==> src/rtl/hwpe_stream_zero_fifo_if.sv <==
// HWPE stream interface: valid/ready handshake carrying data and byte strobes.
// The monitor modport observes a stream without driving any of its signals.
interface hwpe_stream_intf_stream #(
    parameter int unsigned DATA_WIDTH = 32,
    parameter int unsigned STRB_WIDTH = DATA_WIDTH / 8
);
    logic                  valid;
    logic                  ready;
    logic [DATA_WIDTH-1:0] data;
    logic [STRB_WIDTH-1:0] strb;

    modport source (
        output valid, data, strb,
        input  ready
    );

    modport sink (
        input  valid, data, strb,
        output ready
    );

    modport monitor (
        input valid, ready, data, strb
    );
endinterface

==> src/rtl/hwpe_stream_zero_fifo.sv <==
// Zero-network shadow FIFO: buffers only valid/strb and checks itself against the normal FIFO.
// Define HWPE_STREAM_ZERO_FIFO_STICKY_FAULT_EN to latch faults until reset or clear.
module hwpe_stream_zero_fifo #(
    parameter int unsigned STRB_WIDTH = 4,
    parameter int unsigned FIFO_DEPTH = 2
) (
    input  logic                    clk_i,
    input  logic                    rst_i,
    input  logic                    clear_i,
    hwpe_stream_intf_stream.sink    push_i,
    hwpe_stream_intf_stream.source  pop_o,
    hwpe_stream_intf_stream.monitor normal_push_i,
    hwpe_stream_intf_stream.monitor normal_pop_i,
    output logic                    empty_o,
    output logic                    full_o,
    output logic                    fault_detected_o
);
    localparam int unsigned PtrW = $clog2(FIFO_DEPTH);
    localparam int unsigned CntW = $clog2(FIFO_DEPTH + 1);
    localparam logic [PtrW-1:0] PtrLast = PtrW'(FIFO_DEPTH - 1);
    localparam logic [CntW-1:0] CntFull = CntW'(FIFO_DEPTH);

    logic [STRB_WIDTH-1:0] strb_q [FIFO_DEPTH];
    logic [PtrW-1:0]       wr_ptr_q, wr_ptr_d;
    logic [PtrW-1:0]       rd_ptr_q, rd_ptr_d;
    logic [CntW-1:0]       cnt_q, cnt_d;
    logic                  empty, full;
    logic                  push_hs, pop_hs;
    logic                  mismatch;

    assign empty = (cnt_q == '0);
    assign full  = (cnt_q == CntFull);

    assign empty_o      = empty;
    assign full_o       = full;
    assign push_i.ready = ~full;
    assign pop_o.valid  = ~empty;
    assign pop_o.strb   = strb_q[rd_ptr_q];

    assign push_hs = push_i.valid & ~full;
    assign pop_hs  = pop_o.ready & ~empty;

    always_comb begin
        wr_ptr_d = wr_ptr_q;
        rd_ptr_d = rd_ptr_q;
        cnt_d    = cnt_q;
        if (clear_i) begin
            wr_ptr_d = '0;
            rd_ptr_d = '0;
            cnt_d    = '0;
        end else begin
            if (push_hs) begin
                wr_ptr_d = (wr_ptr_q == PtrLast) ? '0 : wr_ptr_q + PtrW'(1);
            end
            if (pop_hs) begin
                rd_ptr_d = (rd_ptr_q == PtrLast) ? '0 : rd_ptr_q + PtrW'(1);
            end
            unique case ({push_hs, pop_hs})
                2'b10:   cnt_d = cnt_q + CntW'(1);
                2'b01:   cnt_d = cnt_q - CntW'(1);
                default: cnt_d = cnt_q;
            endcase
        end
    end

    always_ff @(posedge clk_i or posedge rst_i) begin
        if (rst_i) begin
            wr_ptr_q <= '0;
            rd_ptr_q <= '0;
            cnt_q    <= '0;
        end else begin
            wr_ptr_q <= wr_ptr_d;
            rd_ptr_q <= rd_ptr_d;
            cnt_q    <= cnt_d;
        end
    end

    always_ff @(posedge clk_i or posedge rst_i) begin
        if (rst_i) begin
            for (int i = 0; i < int'(FIFO_DEPTH); i++) begin
                strb_q[i] <= '0;
            end
        end else if (push_hs && !clear_i) begin
            strb_q[wr_ptr_q] <= push_i.strb;
        end
    end

    // strb only matters while the output is valid
    assign mismatch = (~full != normal_push_i.ready)
                    | (~empty != normal_pop_i.valid)
                    | (~empty & (strb_q[rd_ptr_q] != normal_pop_i.strb));

`ifdef HWPE_STREAM_ZERO_FIFO_STICKY_FAULT_EN
    logic fault_q, fault_d;

    assign fault_d = clear_i ? 1'b0 : (fault_q | mismatch);

    always_ff @(posedge clk_i or posedge rst_i) begin
        if (rst_i) begin
            fault_q <= 1'b0;
        end else begin
            fault_q <= fault_d;
        end
    end

    assign fault_detected_o = fault_q;
`else
    assign fault_detected_o = mismatch;
`endif

    logic unused_sigs;
    assign unused_sigs = ^{push_i.data, normal_push_i.valid, normal_push_i.data,
                           normal_push_i.strb, normal_pop_i.ready, normal_pop_i.data};
endmodule

==> src/flat_wrapper.sv <==
// flat-port wrapper written by rule: the top's interface ports become plain ports
module hwpe_stream_zero_fifo_flat 
#(
    parameter int unsigned STRB_WIDTH = 4,
    parameter int unsigned FIFO_DEPTH = 2
)
  (clk_i, rst_i, clear_i, empty_o, full_o, fault_detected_o, push_i_valid, push_i_data, push_i_strb, push_i_ready, pop_o_valid, pop_o_data, pop_o_strb, pop_o_ready, normal_push_i_valid, normal_push_i_ready, normal_push_i_data, normal_push_i_strb, normal_pop_i_valid, normal_pop_i_ready, normal_pop_i_data, normal_pop_i_strb);
  hwpe_stream_intf_stream #(.DATA_WIDTH(32), .STRB_WIDTH(STRB_WIDTH)) push_i_i ();
  hwpe_stream_intf_stream #(.DATA_WIDTH(32), .STRB_WIDTH(STRB_WIDTH)) pop_o_i ();
  hwpe_stream_intf_stream #(.DATA_WIDTH(32), .STRB_WIDTH(STRB_WIDTH)) normal_push_i_i ();
  hwpe_stream_intf_stream #(.DATA_WIDTH(32), .STRB_WIDTH(STRB_WIDTH)) normal_pop_i_i ();
  input  logic clk_i;
  input  logic rst_i;
  input  logic clear_i;
  output logic empty_o;
  output logic full_o;
  output logic fault_detected_o;
  input wire logic [$bits(push_i_i.valid)-1:0] push_i_valid;
  input wire logic [$bits(push_i_i.data)-1:0] push_i_data;
  input wire logic [$bits(push_i_i.strb)-1:0] push_i_strb;
  output wire logic [$bits(push_i_i.ready)-1:0] push_i_ready;
  output wire logic [$bits(pop_o_i.valid)-1:0] pop_o_valid;
  output wire logic [$bits(pop_o_i.data)-1:0] pop_o_data;
  output wire logic [$bits(pop_o_i.strb)-1:0] pop_o_strb;
  input wire logic [$bits(pop_o_i.ready)-1:0] pop_o_ready;
  input wire logic [$bits(normal_push_i_i.valid)-1:0] normal_push_i_valid;
  input wire logic [$bits(normal_push_i_i.ready)-1:0] normal_push_i_ready;
  input wire logic [$bits(normal_push_i_i.data)-1:0] normal_push_i_data;
  input wire logic [$bits(normal_push_i_i.strb)-1:0] normal_push_i_strb;
  input wire logic [$bits(normal_pop_i_i.valid)-1:0] normal_pop_i_valid;
  input wire logic [$bits(normal_pop_i_i.ready)-1:0] normal_pop_i_ready;
  input wire logic [$bits(normal_pop_i_i.data)-1:0] normal_pop_i_data;
  input wire logic [$bits(normal_pop_i_i.strb)-1:0] normal_pop_i_strb;
  assign push_i_i.valid = push_i_valid;
  assign push_i_i.data = push_i_data;
  assign push_i_i.strb = push_i_strb;
  assign push_i_ready = push_i_i.ready;
  assign pop_o_valid = pop_o_i.valid;
  assign pop_o_data = pop_o_i.data;
  assign pop_o_strb = pop_o_i.strb;
  assign pop_o_i.ready = pop_o_ready;
  assign normal_push_i_i.valid = normal_push_i_valid;
  assign normal_push_i_i.ready = normal_push_i_ready;
  assign normal_push_i_i.data = normal_push_i_data;
  assign normal_push_i_i.strb = normal_push_i_strb;
  assign normal_pop_i_i.valid = normal_pop_i_valid;
  assign normal_pop_i_i.ready = normal_pop_i_ready;
  assign normal_pop_i_i.data = normal_pop_i_data;
  assign normal_pop_i_i.strb = normal_pop_i_strb;
  hwpe_stream_zero_fifo #(.STRB_WIDTH(STRB_WIDTH), .FIFO_DEPTH(FIFO_DEPTH)) u_core (.clk_i(clk_i), .rst_i(rst_i), .clear_i(clear_i), .push_i(push_i_i), .pop_o(pop_o_i), .normal_push_i(normal_push_i_i), .normal_pop_i(normal_pop_i_i), .empty_o(empty_o), .full_o(full_o), .fault_detected_o(fault_detected_o));
endmodule
==> config.mk <==
export PLATFORM = ihp-sg13g2
export DESIGN_NAME = hwpe_stream_zero_fifo_flat
export DESIGN_NICKNAME = d
export VERILOG_FILES = /design/src/rtl/hwpe_stream_zero_fifo_if.sv /design/src/rtl/hwpe_stream_zero_fifo.sv /design/src/flat_wrapper.sv
export SDC_FILE = /design/constraint.sdc
export NUM_CORES = 1
export LEC_CHECK = 0
export BUFFER_PORTS_ARGS = -buffer_cell sg13g2_buf_2
export CORE_MARGIN = 20
export CORE_UTILIZATION = 29
export CTS_CLUSTER_SIZE = 8
export DETAILED_ROUTE_END_ITERATION = 10
export PLACE_DENSITY = 0.81
export REMOVE_ABC_BUFFERS = 1
export SYNTH_ARGS = -nofsm -noshare
export SYNTH_HDL_FRONTEND = slang
export SYNTH_SLANG_ARGS = --single-unit
export TNS_END_PERCENT = 5
==> constraint.sdc <==
create_clock -name clk_i -period 1.1 [get_ports clk_i]
set_input_delay 0.22 -clock clk_i [delete_from_list [all_inputs] [get_ports clk_i]]
set_output_delay 0.22 -clock clk_i [all_outputs]
set_load 0.05 [all_outputs]
* After elaboration in Yosys (flattened, before gate mapping)
Index checks and enable logic that the tools add are counted.
** Storage, ports and cells
- Register bits after elaboration :: 12
- Input port bits :: 117
- Word-level logic and storage cells :: 48
- Output and inout port bits :: 41
** Operators by class
- Eq/ne operators :: 6
- Add/subtract/negate cells :: 4
- Mux-type cells :: 14
- Order comparisons :: 3
- Reductions and logical operators :: 7
- Bitwise operators :: 9
** Operators with widths (count)
- 4-bit two-way mux :: 4
- 8-bit bitwise mux :: 1
- 1-bit two-way mux :: 6
- 4-bit demux with 1-bit select :: 1
- 2-bit equality test, second input constant :: 2
- 2-bit >= comparator, second input constant :: 2
- 4-bit inequality test :: 1
- 1-bit NOT with 2-bit output :: 2
- 2-bit one-hot mux with 2 select lines :: 1
- 2-bit nonzero test :: 2
- 1-bit AND :: 3
- 3-bit nonzero test :: 1
- 1-bit adder, second input constant :: 2
- 2-bit by 1-bit adder with 2-bit output, second input constant :: 1
- 2-bit by 1-bit equality test with 1-bit output, second input constant :: 1
- 1-bit logical AND :: 2
- 2-bit logical NOT :: 1
- 2-bit by 1-bit < comparator with 1-bit output, second input constant :: 1
- 2-bit two-way mux :: 1
- 1-bit inequality test :: 2
- 1-bit NOT :: 2
- 1-bit bitwise OR :: 2
- 2-bit by 1-bit subtractor with 2-bit output, second input constant :: 1
- 1-bit logical NOT :: 1

* Depth between registers and ports, before layout
Gate-level depths: netlist (run 1).
- Depth after elaboration :: 7
- Mapped depth :: 5

* Worst setup path after synthesis (run 1)
Ideal clock, no wire load.
- Path type :: register to output
- Start point :: reg u_core.rd_ptr_q
- End point :: out fault_detected_o
- Stages on the path, launching flop included :: 5
- Data required time :: 880 ps
- Path slack :: -226 ps
- Arrival :: 1106 ps
- Cells stage by stage :: dfrbpq_1 mux2_1 xnor2_1 and3_1 a22oi_1
** Between the ends
- Cells in the longest elaborated chain, start to end :: 7
** RTL lines
- from (decl) :: RTL line hwpe_stream_zero_fifo.sv:25 : logic [PtrW-1:0] rd_ptr_q, rd_ptr_d;
- from (signal assigned) :: RTL line hwpe_stream_zero_fifo.sv:73 : rd_ptr_q <= rd_ptr_d;
- 1-bit NOT with 2-bit output
- 4-bit two-way mux (3 in a row)
- named net pop_o_strb[2] :: RTL line flat_wrapper.sv:24 : output wire logic [$bits(pop_o_i.strb)-1:0] pop_o_strb;
- 4-bit inequality test :: RTL line hwpe_stream_zero_fifo.sv:91 : | (~empty & (strb_q[rd_ptr_q] != normal_pop_i.strb));
- 1-bit AND :: RTL line hwpe_stream_zero_fifo.sv:91
- 1-bit bitwise OR :: RTL line hwpe_stream_zero_fifo.sv:91
- to (decl) :: RTL line flat_wrapper.sv:17 : output logic fault_detected_o;
The timed path passes the listed nets, and every way through them passes these cells. The select of a mux whose other input is x is not followed.

* Final worst setup path (run 1)
- Start point :: reg u_core.rd_ptr_q
- End point :: out fault_detected_o
** Between the ends
- Cells in the longest elaborated chain, start to end :: 7
** RTL lines (RTL line)
- 1-bit NOT with 2-bit output (not written as such) :: hwpe_stream_zero_fifo.sv:91
- 4-bit two-way mux (not written as such) (3 in a row) :: hwpe_stream_zero_fifo.sv:91
- 4-bit inequality test :: hwpe_stream_zero_fifo.sv:91
- 1-bit AND :: hwpe_stream_zero_fifo.sv:91
- 1-bit bitwise OR :: hwpe_stream_zero_fifo.sv:91
No other way between the ends. The select of a mux whose other input is x is not followed.

==> results of run 1 <==
cell families after synthesis:
kind of cell / count (synthesis) / share of synthesized area (%)
xor gates and xnor gates: 6 / 6.27
other: 1 / 0.522
AOI/OAI and AO/OA: 7 / 4.95
muxes: 12 / 15.7
DFF: 12 / 42.3
and+or+nand+nor: 18 / 11.6
buffers and inverters: 36 / 18.7
cells in the final DEF, fill, tap and decap left out:
cell type	Yosys	layout
nand4_1	1	1
buf_2	0	24
xor2_1	5	5
nor2_1	5	4
tielo	1	32
mux2_1	12	12
nor2b_2	1	1
buf_8	0	1
xnor2_1	1	1
nor2b_1	2	2
nor3_2	1	2
and3_1	1	1
dfrbpq_2	0	1
buf_1	32	12
inv_1	3	3
o21ai_1	3	3
nand2b_1	1	1
nor2_2	0	1
inv_4	1	1
buf_4	0	2
a21oi_1	1	1
a22oi_1	3	3
nand2_1	5	5
dfrbpq_1	12	11
Yosys cell counts:
| cell | count | area [µm²] |
|---|---|---|
| nor2b_1 | 2 | 18.1 |
| a21oi_1 | 1 | 9.07 |
| xor2_1 | 5 | 72.6 |
| inv_1 | 3 | 16.3 |
| mux2_1 | 12 | 218 |
| xnor2_1 | 1 | 14.5 |
| tielo | 1 | 7.26 |
| o21ai_1 | 3 | 27.2 |
| nand2_1 | 5 | 36.3 |
| and3_1 | 1 | 12.7 |
| nand2b_1 | 1 | 9.07 |
| nor3_2 | 1 | 16.3 |
| buf_1 | 32 | 232 |
| nor3_1 | 1 | 9.07 |
| nor2_1 | 5 | 36.3 |
| dfrbpq_1 | 12 | 588 |
| nor2b_2 | 1 | 12.7 |
| inv_4 | 1 | 10.9 |
| a22oi_1 | 3 | 32.5 |
| nand4_1 | 1 | 10.9 |
path summary, 6_finish.rpt:
path                                  start                to  cells after the start
max                         u_core.rd_ptr_q  fault_detected_o                      5
min                                 clear_i   u_core.cnt_q[0]                      2
max reg2reg                 u_core.cnt_q[1]  u_core.strb_q[4]                      5
min reg2reg                u_core.strb_q[5]  u_core.strb_q[5]                      1
max in group asynchronous             rst_i  u_core.strb_q[0]                      3
min in group asynchronous             rst_i   u_core.rd_ptr_q                      2
flip-flops by register name, summed over array words and instances (netlist names):
signal	count
u_core.rd_ptr_q	1
u_core.wr_ptr_q	1
u_core.cnt_q	2
u_core.strb_q	8
repair_timing:
action                     in CTS  in global routing
setup buffers                   1                  3
resized for setup               3                  4
pin swaps                       0                  2
setup endpoints to repair       1                  2
where the power goes:
| part | total, mW | switching [mW] | internal (mW) |
|---|---|---|---|
| Clock | 0.139 | 0.0838 | 0.0546 |
| Combinational | 0.444 | 0.284 | 0.160 |
| Sequential | 0.731 | 0.0319 | 0.699 |
| Total | 1.31 | 0.400 | 0.914 |
per-layer routing:
metal	vias to the layer above	track usage, %	share of wire, %
Metal5	-	0	0
Metal3	2	6.10	45
Metal1	323	-	-
Metal2	258	8.84	54
Metal4	0	0	0.15
area by class of cell:
cell class              instances  area (µm²)  share of cell area, %
flip-flops and latches         12         590                   33.6
multi-input cells              43         546                   31.2
repair buffers                 36         330                   18.8
tie cells                      32         232                   13.3
clock buffers                   3        27.2                   1.55
inverters                       4        27.2                   1.55
==> flow_summary.toml, run 1 <==
[floorplanning]
ios = 158
fp.coreArea_mm2 = 0.00441
nWellTaps = 0
die_area_mm2 = 0.0119
initial_core_util_pct = 31.5
fp.dieH_um = 109
rows = 17
die_w_um = 109

[routing]
drt_pre_antenna_iters = 4
metal4_length_um = 5
wl_metal3_um = 1470
vias_per_cell = 4.48
drt_iter0_markers = 26
drt-wirelength-per-cell_um = 24.9
dr_total_vias = 583
wl_metal2_um = 1760
drc_errors = 0
routed_wl_um = 3230
ant_nets = 0

[setup_path]
crit_path_end_kind = "output pin"
crit_chain = "mux2_1 > xor2_1 > nor3_2 > a22oi_1 > buf_8"
worstPathArrival_ns = 1.07
critPathKind = "reg2out"
cp_max_fo = 5
reg2reg_slack_ns = 0.15
cp_top_family = "flip-flops"
cp_slowest_stage_delay_ns = 0.24
worstPathRequired_ns = 0.88
start_kind = "register"
crit_buf_inv = 1
slowest_stage = "dfrbpq_2"

[timing]
fmaxAchievable_mhz = 775
maxSlewViolCount = 0
finClkSkew_ns = 0.00836
rsz0062_at_grt = "true"
slew-limit-headroom_pct = 91.1
max_slew.worst_pin.slew_ns = 0.223
setup_slack_ns = -0.190
period_share_pct = 117
period_minus_slack_ns = 1.29
hold_viol = 0
drv_fanout = 0
hold-worst-slack_ns = 0.216
final.setup.tns_ns = -0.190
setup_viol = 1

[clock_tree]
path_clk_slew_ns = 0.07
clockBufferDepth = 2
htree_levels = 1
clock-root-buffer = "buf_2"
holdBufCountCts = 0
cts_tree = "built"
numCtsBuffers = 3
insertion_delay_ns = 0.16
clock_sinks = 12

[grt]
track_usage_pct = 3.65
grt_max_degree = 9
grt_antenna_before_repair = 0
gr-total-overflow = 0
grt_pass1_wl_um = 4680
first_global_vias = 644

[hold_path]
hold_path_class = "in2reg"

[run_status]
violations = "setup timing"
outcome = "finished with violations"

[logic_synthesis]
synth-seq-area-share_pct = 42.3
yosys_warnings = 98
syn_area_mm2 = 0.00139
synth_cells = 92
ys_types = 20
ys_ff_latch = 12
avgSynthCellArea_um2 = 15.1

[layout]
layoutNonFillerInstCount = 130
antenna_cells = 0
fillCellCount = 289
area_growth_syn_to_layout_pct = 26.1
post-route-util_pct = 39.7
num-nets-final = 249
design_area_mm2 = 0.00175
drive_gt1_share_pct = 25.4

[place]
dp_slack_ns = -0.123
dpl.hpwl_um = 2820
postPlaceCellArea_mm2 = 0.00166
io_buffers = 23
globalplace.congestion = 0.535
dp.cells = 123

[power]
ir_worst_vdd_uv = 2840
p_leak_nw = 172
powerDensity_mw_per_mm2 = 750
fin_total_pwr_mw = 1.31

[flow_run]
maxCapViolations = 0
Power figures use the tool's default switching activity.
==> inputs of run 2 (changes only) <==
--- a/config.mk
+++ b/config.mk
@@ -5,12 +5,13 @@
 export SDC_FILE = /design/constraint.sdc
 export NUM_CORES = 1
 export LEC_CHECK = 0
+export ABC_AREA = 1
 export BUFFER_PORTS_ARGS = -buffer_cell sg13g2_buf_2
 export CORE_MARGIN = 20
-export CORE_UTILIZATION = 29
+export CORE_UTILIZATION = 30
 export CTS_CLUSTER_SIZE = 8
 export DETAILED_ROUTE_END_ITERATION = 10
-export PLACE_DENSITY = 0.81
+export PLACE_DENSITY = 0.8
 export REMOVE_ABC_BUFFERS = 1
 export SYNTH_ARGS = -nofsm -noshare
 export SYNTH_HDL_FRONTEND = slang
==> run 2 against run 1 <==
Net effect: the flow still finishes with violations (setup timing); design area increased by 6.2%; hold slack gained 0.023 ns; die area is 3.3% higher; non-clock buffer count is 3 lower; critical endpoint unchanged.
==> flow_summary.toml, run 2 <==
[logic_synthesis]
synthMuxAreaShare_pct = 0
synth_top_area_cell = "dfrbpq_1"
ys_ff_latch = 12
synth_cells = 126
synth_most_common_cell = "buf_1"
synth_compound_gate_area_share_pct = 10.7
synth_commonest_cells = "32 x buf_1, 28 x nand2_1, 13 x o21ai_1"
synth-seq-area-share_pct = 38.8
yosys_warnings = 98
ys_types = 21
syn_area_mm2 = 0.00151
synth_comb_area_leader = "simple AND/OR/NAND/NOR gates"
synth_flop_cell = "dfrbpq_1"
synth_simple_gate_area_share_pct = 23.6
ys_top_cells_by_area = "dfrbpq_1 39%, buf_1 15%, nand2_1 13%"
synth_top_area_share_pct = 38.8
avgSynthCellArea_um2 = 12.0
yosys.area_share.xor_xnor_pct = 2.88

[routing]
ant_nets = 0
vias_per_cell = 4.30
drt_pre_antenna_iters = 4
drt_iter0_markers = 14
routed_wl_um = 3120
dr_total_vias = 683
drc_errors = 0
drt-wirelength-per-cell_um = 19.6

[grt]
grt_antenna_before_repair = 0
first_global_vias = 706
track_usage_pct = 3.45
grt_pass1_wl_um = 4670
grt_max_degree = 9
gr-total-overflow = 0

[floorplanning]
initial_core_util_pct = 31.5
die_w_um = 111
nWellTaps = 0
fp.coreArea_mm2 = 0.00480
die_area_mm2 = 0.0123
ios = 158
rows = 18
fp.dieH_um = 111

[layout]
largest_register_ffs = 8
antenna_cells = 0
biggestRegsByFlops = "u_core.strb_q (8), u_core.cnt_q (2)"
design_area_mm2 = 0.00186
area_growth_syn_to_layout_pct = 23.0
layoutNonFillerInstCount = 159
top_register = "u_core.strb_q"
drive_gt1_share_pct = 29.6
num-nets-final = 278
layout_common_cells = "32 x tielo, 24 x buf_2, 21 x nand2_1"
mostFrequentLayoutCell = "tielo"

[power]
powerDensity_mw_per_mm2 = 1100
p_leak_nw = 187
ir_worst_vdd_uv = 2930
fin_total_pwr_mw = 2.04

[clock_tree]
holdBufCountCts = 0
clock-root-buffer = "buf_4"
clock_sinks = 12
cts_tree = "built"
clockBufferDepth = 2
insertion_delay_ns = 0.17
numCtsBuffers = 3
path_clk_slew_ns = 0.04
htree_levels = 1

[place]
dp.cells = 154
postPlaceCellArea_mm2 = 0.00175
dpl.hpwl_um = 2720
io_buffers = 23
globalplace.congestion = 0.509

[hold_path]
hold_path_depth = 3
hold_path_class = "in2reg"

[run_status]
outcome = "finished with violations"
violations = "setup timing"

[setup_path]
critPathKind = "reg2out"
reg2reg_depth = 7
crit_buf_inv = 3
cp_top_family = "simple AND/OR/NAND/NOR gates"
worstPathArrival_ns = 1.02
start_kind = "register"
worstSetupPathDepth = 10
worstPathRequired_ns = 0.88
crit_chain = "inv_4 > buf_2 > nand2_2 > nand3_1 > nand2_1 > nor2_2 > nand3_1 > nand2_1 > nand2_2 > buf_8"
crit_path_end_kind = "output pin"
cp_slowest_stage_delay_ns = 0.23
slowest_stage = "dfrbpq_2"
cp_max_fo = 7

[timing]
setup_viol = 1
rsz0062_at_grt = "true"
maxSlewViolCount = 0
period_share_pct = 113
setup_slack_ns = -0.142
final.setup.tns_ns = -0.142
period_minus_slack_ns = 1.24
hold_viol = 0
fmaxAchievable_mhz = 805
slew-limit-headroom_pct = 93.8
drv_fanout = 0
max_slew.worst_pin.slew_ns = 0.154
finClkSkew_ns = 0.00123

[flow_run]
maxCapViolations = 0
run 2: cell types whose count changed in the layout (fill, tap and decap cells not counted), moves of 2 or more:
cell | before | now
nor3_2 | 2 | 0
a22oi_1 | 3 | 1
xor2_1 | 5 | 1
nand3_1 | 0 | 7
inv_1 | 3 | 12
nor2_1 | 4 | 0
buf_1 | 12 | 7
o21ai_1 | 3 | 13
nor2b_1 | 2 | 0
buf_4 | 2 | 4
mux2_1 | 12 | 0
nand2_1 | 5 | 21
nand2_2 | 0 | 9
nor2_2 | 1 | 3
run 2: final timing paths:
| check | slack (ns) | end | startpoint |
|---|---|---|---|
| worst max-delay path | -0.14 | fault_detected_o | u_core.rd_ptr_q |
| worst min-delay path | 0.24 | u_core.strb_q[4] | push_i_strb[0] |
| worst max register to register | 0.17 | u_core.strb_q[6] | u_core.cnt_q[0] |
| worst min register to register | 0.29 | u_core.strb_q[4] | u_core.strb_q[4] |
| max in group asynchronous | 0.59 | u_core.strb_q[1] | rst_i |
| min in group asynchronous | 0.34 | u_core.wr_ptr_q | rst_i |
run 2: kinds of logic (layout without fill, tap and decap cells):
| logic type | Yosys count | after routing |
|---|---|---|
| other cells | 1 | 32 |
| xor+xnor | 3 | 3 |
| buf+inv | 49 | 51 |
| flops | 12 | 12 |
| compound gates | 17 | 17 |
| simple gates | 44 | 44 |
run 2: worst min-delay path, cell delays in order:
cell and delay [ns]:
buf_2 0.06, inv_1 0.04, o21ai_1 0.06
run 2: final cells by class:
class / count / area (µm²)
inverter: 15 / 94.3
fill: 333 / 2940
multi-input combinational: 64 / 595
sequential: 12 / 590
timing repair buffer: 33 / 307
tie: 32 / 232
clock buffer: 3 / 43.5
run 2: where the power goes:
group	switching, mW	internal, mW	total, mW
logic	0.638	0.301	0.938
registers	0.0911	0.829	0.920
clock network	0.0839	0.100	0.184
total	0.813	1.23	2.04
run 2: layer usage:
layer | track usage (%) | routed length [µm] | vias to the layer above
Metal1 | - | - | 404
Metal2 | 9.39 | 1810 | 275
Metal3 | 4.99 | 1310 | 4
Metal4 | 0 | 9 | 0
Metal5 | 0 | 0 | -
run 2: what timing repair did:
| item | in CTS | in global routing |
|---|---|---|
| setup buffers | 1 | 1 |
| cloned | 0 | 0 |
| gates resized for setup | 10 | 3 |
| setup endpoints to repair | 1 | 1 |
| pin swaps | 3 | 1 |
run 2: per-stage QoR:
stage          setup WS, ns  util (%)  hold WS (ns)
2_1_floorplan        -0.388         -         0.268
3_3_place_gp        -0.0422      36.5         0.278
3_5_place_dp        -0.0443      36.5         0.282
4_1_cts              -0.120      38.4         0.239
5_1_grt              -0.211      38.8         0.241
6_report             -0.142      38.8         0.239
==> inputs of run 3 (changes only) <==
--- a/config.mk
+++ b/config.mk
@@ -7,7 +7,7 @@
 export LEC_CHECK = 0
 export ABC_AREA = 1
 export BUFFER_PORTS_ARGS = -buffer_cell sg13g2_buf_2
-export CORE_MARGIN = 20
+export CORE_MARGIN = 35
 export CORE_UTILIZATION = 30
 export CTS_CLUSTER_SIZE = 8
 export DETAILED_ROUTE_END_ITERATION = 10
@@ -16,4 +16,4 @@
 export SYNTH_ARGS = -nofsm -noshare
 export SYNTH_HDL_FRONTEND = slang
 export SYNTH_SLANG_ARGS = --single-unit
-export TNS_END_PERCENT = 5
+export TNS_END_PERCENT = 30
==> run 3 against run 2 <==
Net effect: the run still ends with setup timing unresolved; critical path depth did not move; die area rose by 61%; clock-buffer cell count did not move; largest cell class unchanged; combinational power rose by 8%; non-clock buffer count up 4; first-iteration DRC count increased by 7.1%; sequential share of layout area fell by 0.69 points.
==> flow_summary.toml, run 3 (same netlist as run 2, synthesis figures left out) <==
[layout]
fillCellCount = 310
design_area_mm2 = 0.00190
antenna_cells = 0
post-route-util_pct = 39.6
num-nets-final = 282
biggestRegsByFlops = "u_core.strb_q (8), u_core.cnt_q (2)"
top_register = "u_core.strb_q"
largest_register_ffs = 8
drive_gt1_share_pct = 29.4
mostFrequentLayoutCell = "tielo"
area_growth_syn_to_layout_pct = 25.8
layout_common_cells = "32 x tielo, 24 x buf_2, 19 x nand2_1"

[setup_path]
worstPathRequired_ns = 0.88
cp_top_family = "simple AND/OR/NAND/NOR gates"
cp_max_fo = 7
crit_chain = "inv_4 > buf_2 > nand2_2 > nand3_1 > nand2_1 > nor2_1 > nand3_1 > nand2_1 > nand2_2 > buf_8"
worstPathArrival_ns = 1.04
crit_buf_inv = 3
crit_path_end_kind = "output pin"
start_kind = "register"
critPathKind = "reg2out"
slowest_stage = "dfrbpq_2"
cp_slowest_stage_delay_ns = 0.23

[routing]
vias_per_cell = 4.36
drc_errors = 0
dr_total_vias = 711
wl_metal2_um = 2350
routed_wl_um = 4050
metal4_length_um = 24
ant_nets = 0
drt_iter0_markers = 15
drt_pre_antenna_iters = 4
wl_metal3_um = 1670
drt-wirelength-per-cell_um = 24.8

[timing]
setup_slack_ns = -0.164
slew-limit-headroom_pct = 93.7
fmaxAchievable_mhz = 791
period_share_pct = 115
max_slew.worst_pin.slew_ns = 0.158
maxSlewViolCount = 0
period_minus_slack_ns = 1.26
finClkSkew_ns = 0.00130
rsz0062_at_grt = "true"
setup_viol = 2
drv_fanout = 0
hold_viol = 0

[clock_tree]
cts_tree = "built"
numCtsBuffers = 3
path_clk_slew_ns = 0.04
clock_sinks = 12
clock-root-buffer = "buf_4"
insertion_delay_ns = 0.16
clockBufferDepth = 2
htree_levels = 1

[floorplanning]
die_area_mm2 = 0.0199
fp.coreArea_mm2 = 0.00480
ios = 158
initial_core_util_pct = 31.5
rows = 18
fp.dieH_um = 141
nWellTaps = 0
die_w_um = 141

[grt]
track_usage_pct = 2.65
grt_pass1_wl_um = 5590
gr-total-overflow = 0
grt_max_degree = 9
grt_antenna_before_repair = 0
first_global_vias = 795

[run_status]
outcome = "finished with violations"
violations = "setup timing"

[power]
powerDensity_mw_per_mm2 = 1110
p_leak_nw = 190
ir_worst_vdd_uv = 4600

[place]
globalplace.congestion = 0.498
io_buffers = 23
dpl.hpwl_um = 3570
dp_slack_ns = -0.0536
postPlaceCellArea_mm2 = 0.00175

[hold_path]
hold_path_class = "in2reg"

[flow_run]
maxCapViolations = 0
run 3: cell count changes in the layout (fill, tap and decap cells not counted), sizes merged:
| cell | before | now |
|---|---|---|
| buf | 36 | 40 |
run 3: final cells by class:
type	count	area [µm²]	area share [%]
Multi-Input combinational cell	64	599	31.5
Tie cell	32	232	12.2
Sequential cell	12	590	31.0
Timing Repair Buffer	37	345	18.1
Clock buffer	3	43.5	2.29
Inverter	15	94.3	4.96
run 3: where the power goes:
group / switching, mW / internal [mW]
clock network: 0.0781 / 0.100
registers: 0.0937 / 0.829
logic: 0.664 / 0.350
run 3: stage by stage:
stage | cells | hold WS [ns] | power [mW] | TNS, ns
detailed placement | 155 | 0.281 | 1.81 | -0.0536
CTS | 161 | 0.244 | 2.07 | -0.151
finish | 163 | 0.247 | 2.11 | -0.185
floorplan | 123 | 0.268 | 1.55 | -0.388
global route | 163 | 0.251 | 2.24 | -0.348
global placement | 155 | 0.277 | 1.79 | -0.0489
run 3: repair_timing:
action	in CTS	in global routing
pin swaps	2	3
setup endpoints to repair	1	2
hold buffers	0	0
setup buffers	3	2
resized for setup	12	5
run 3: path summary, 6_finish.rpt:
check                            startpoint               end  slack [ns]  cells after the start
min reg2reg                u_core.strb_q[1]  u_core.strb_q[1]        0.29                      2
min                          push_i_strb[0]  u_core.strb_q[0]        0.25                      3
min in group asynchronous             rst_i   u_core.wr_ptr_q        0.35                      2
max reg2reg                 u_core.cnt_q[0]  u_core.strb_q[4]        0.13                      7
max                         u_core.rd_ptr_q  fault_detected_o       -0.16                     10
max in group asynchronous             rst_i  u_core.strb_q[3]        0.56                      3
run 3: metal layers:
metal   up-vias  track usage (%)  share of wire (%)
Metal5        -                0                  0
Metal4        0                0               0.59
Metal3        2             4.15                 41
Metal2      297             6.71                 58
Metal1      412                -                  -
run 3: worst register-to-register path: stages (launching register included):
cell	delay, ns
dfrbpq_1	0.25
inv_4	0.05
nand2_2	0.05
nand2_2	0.07
inv_2	0.04
nand3b_1	0.10
buf_1	0.16
o21ai_1	0.11
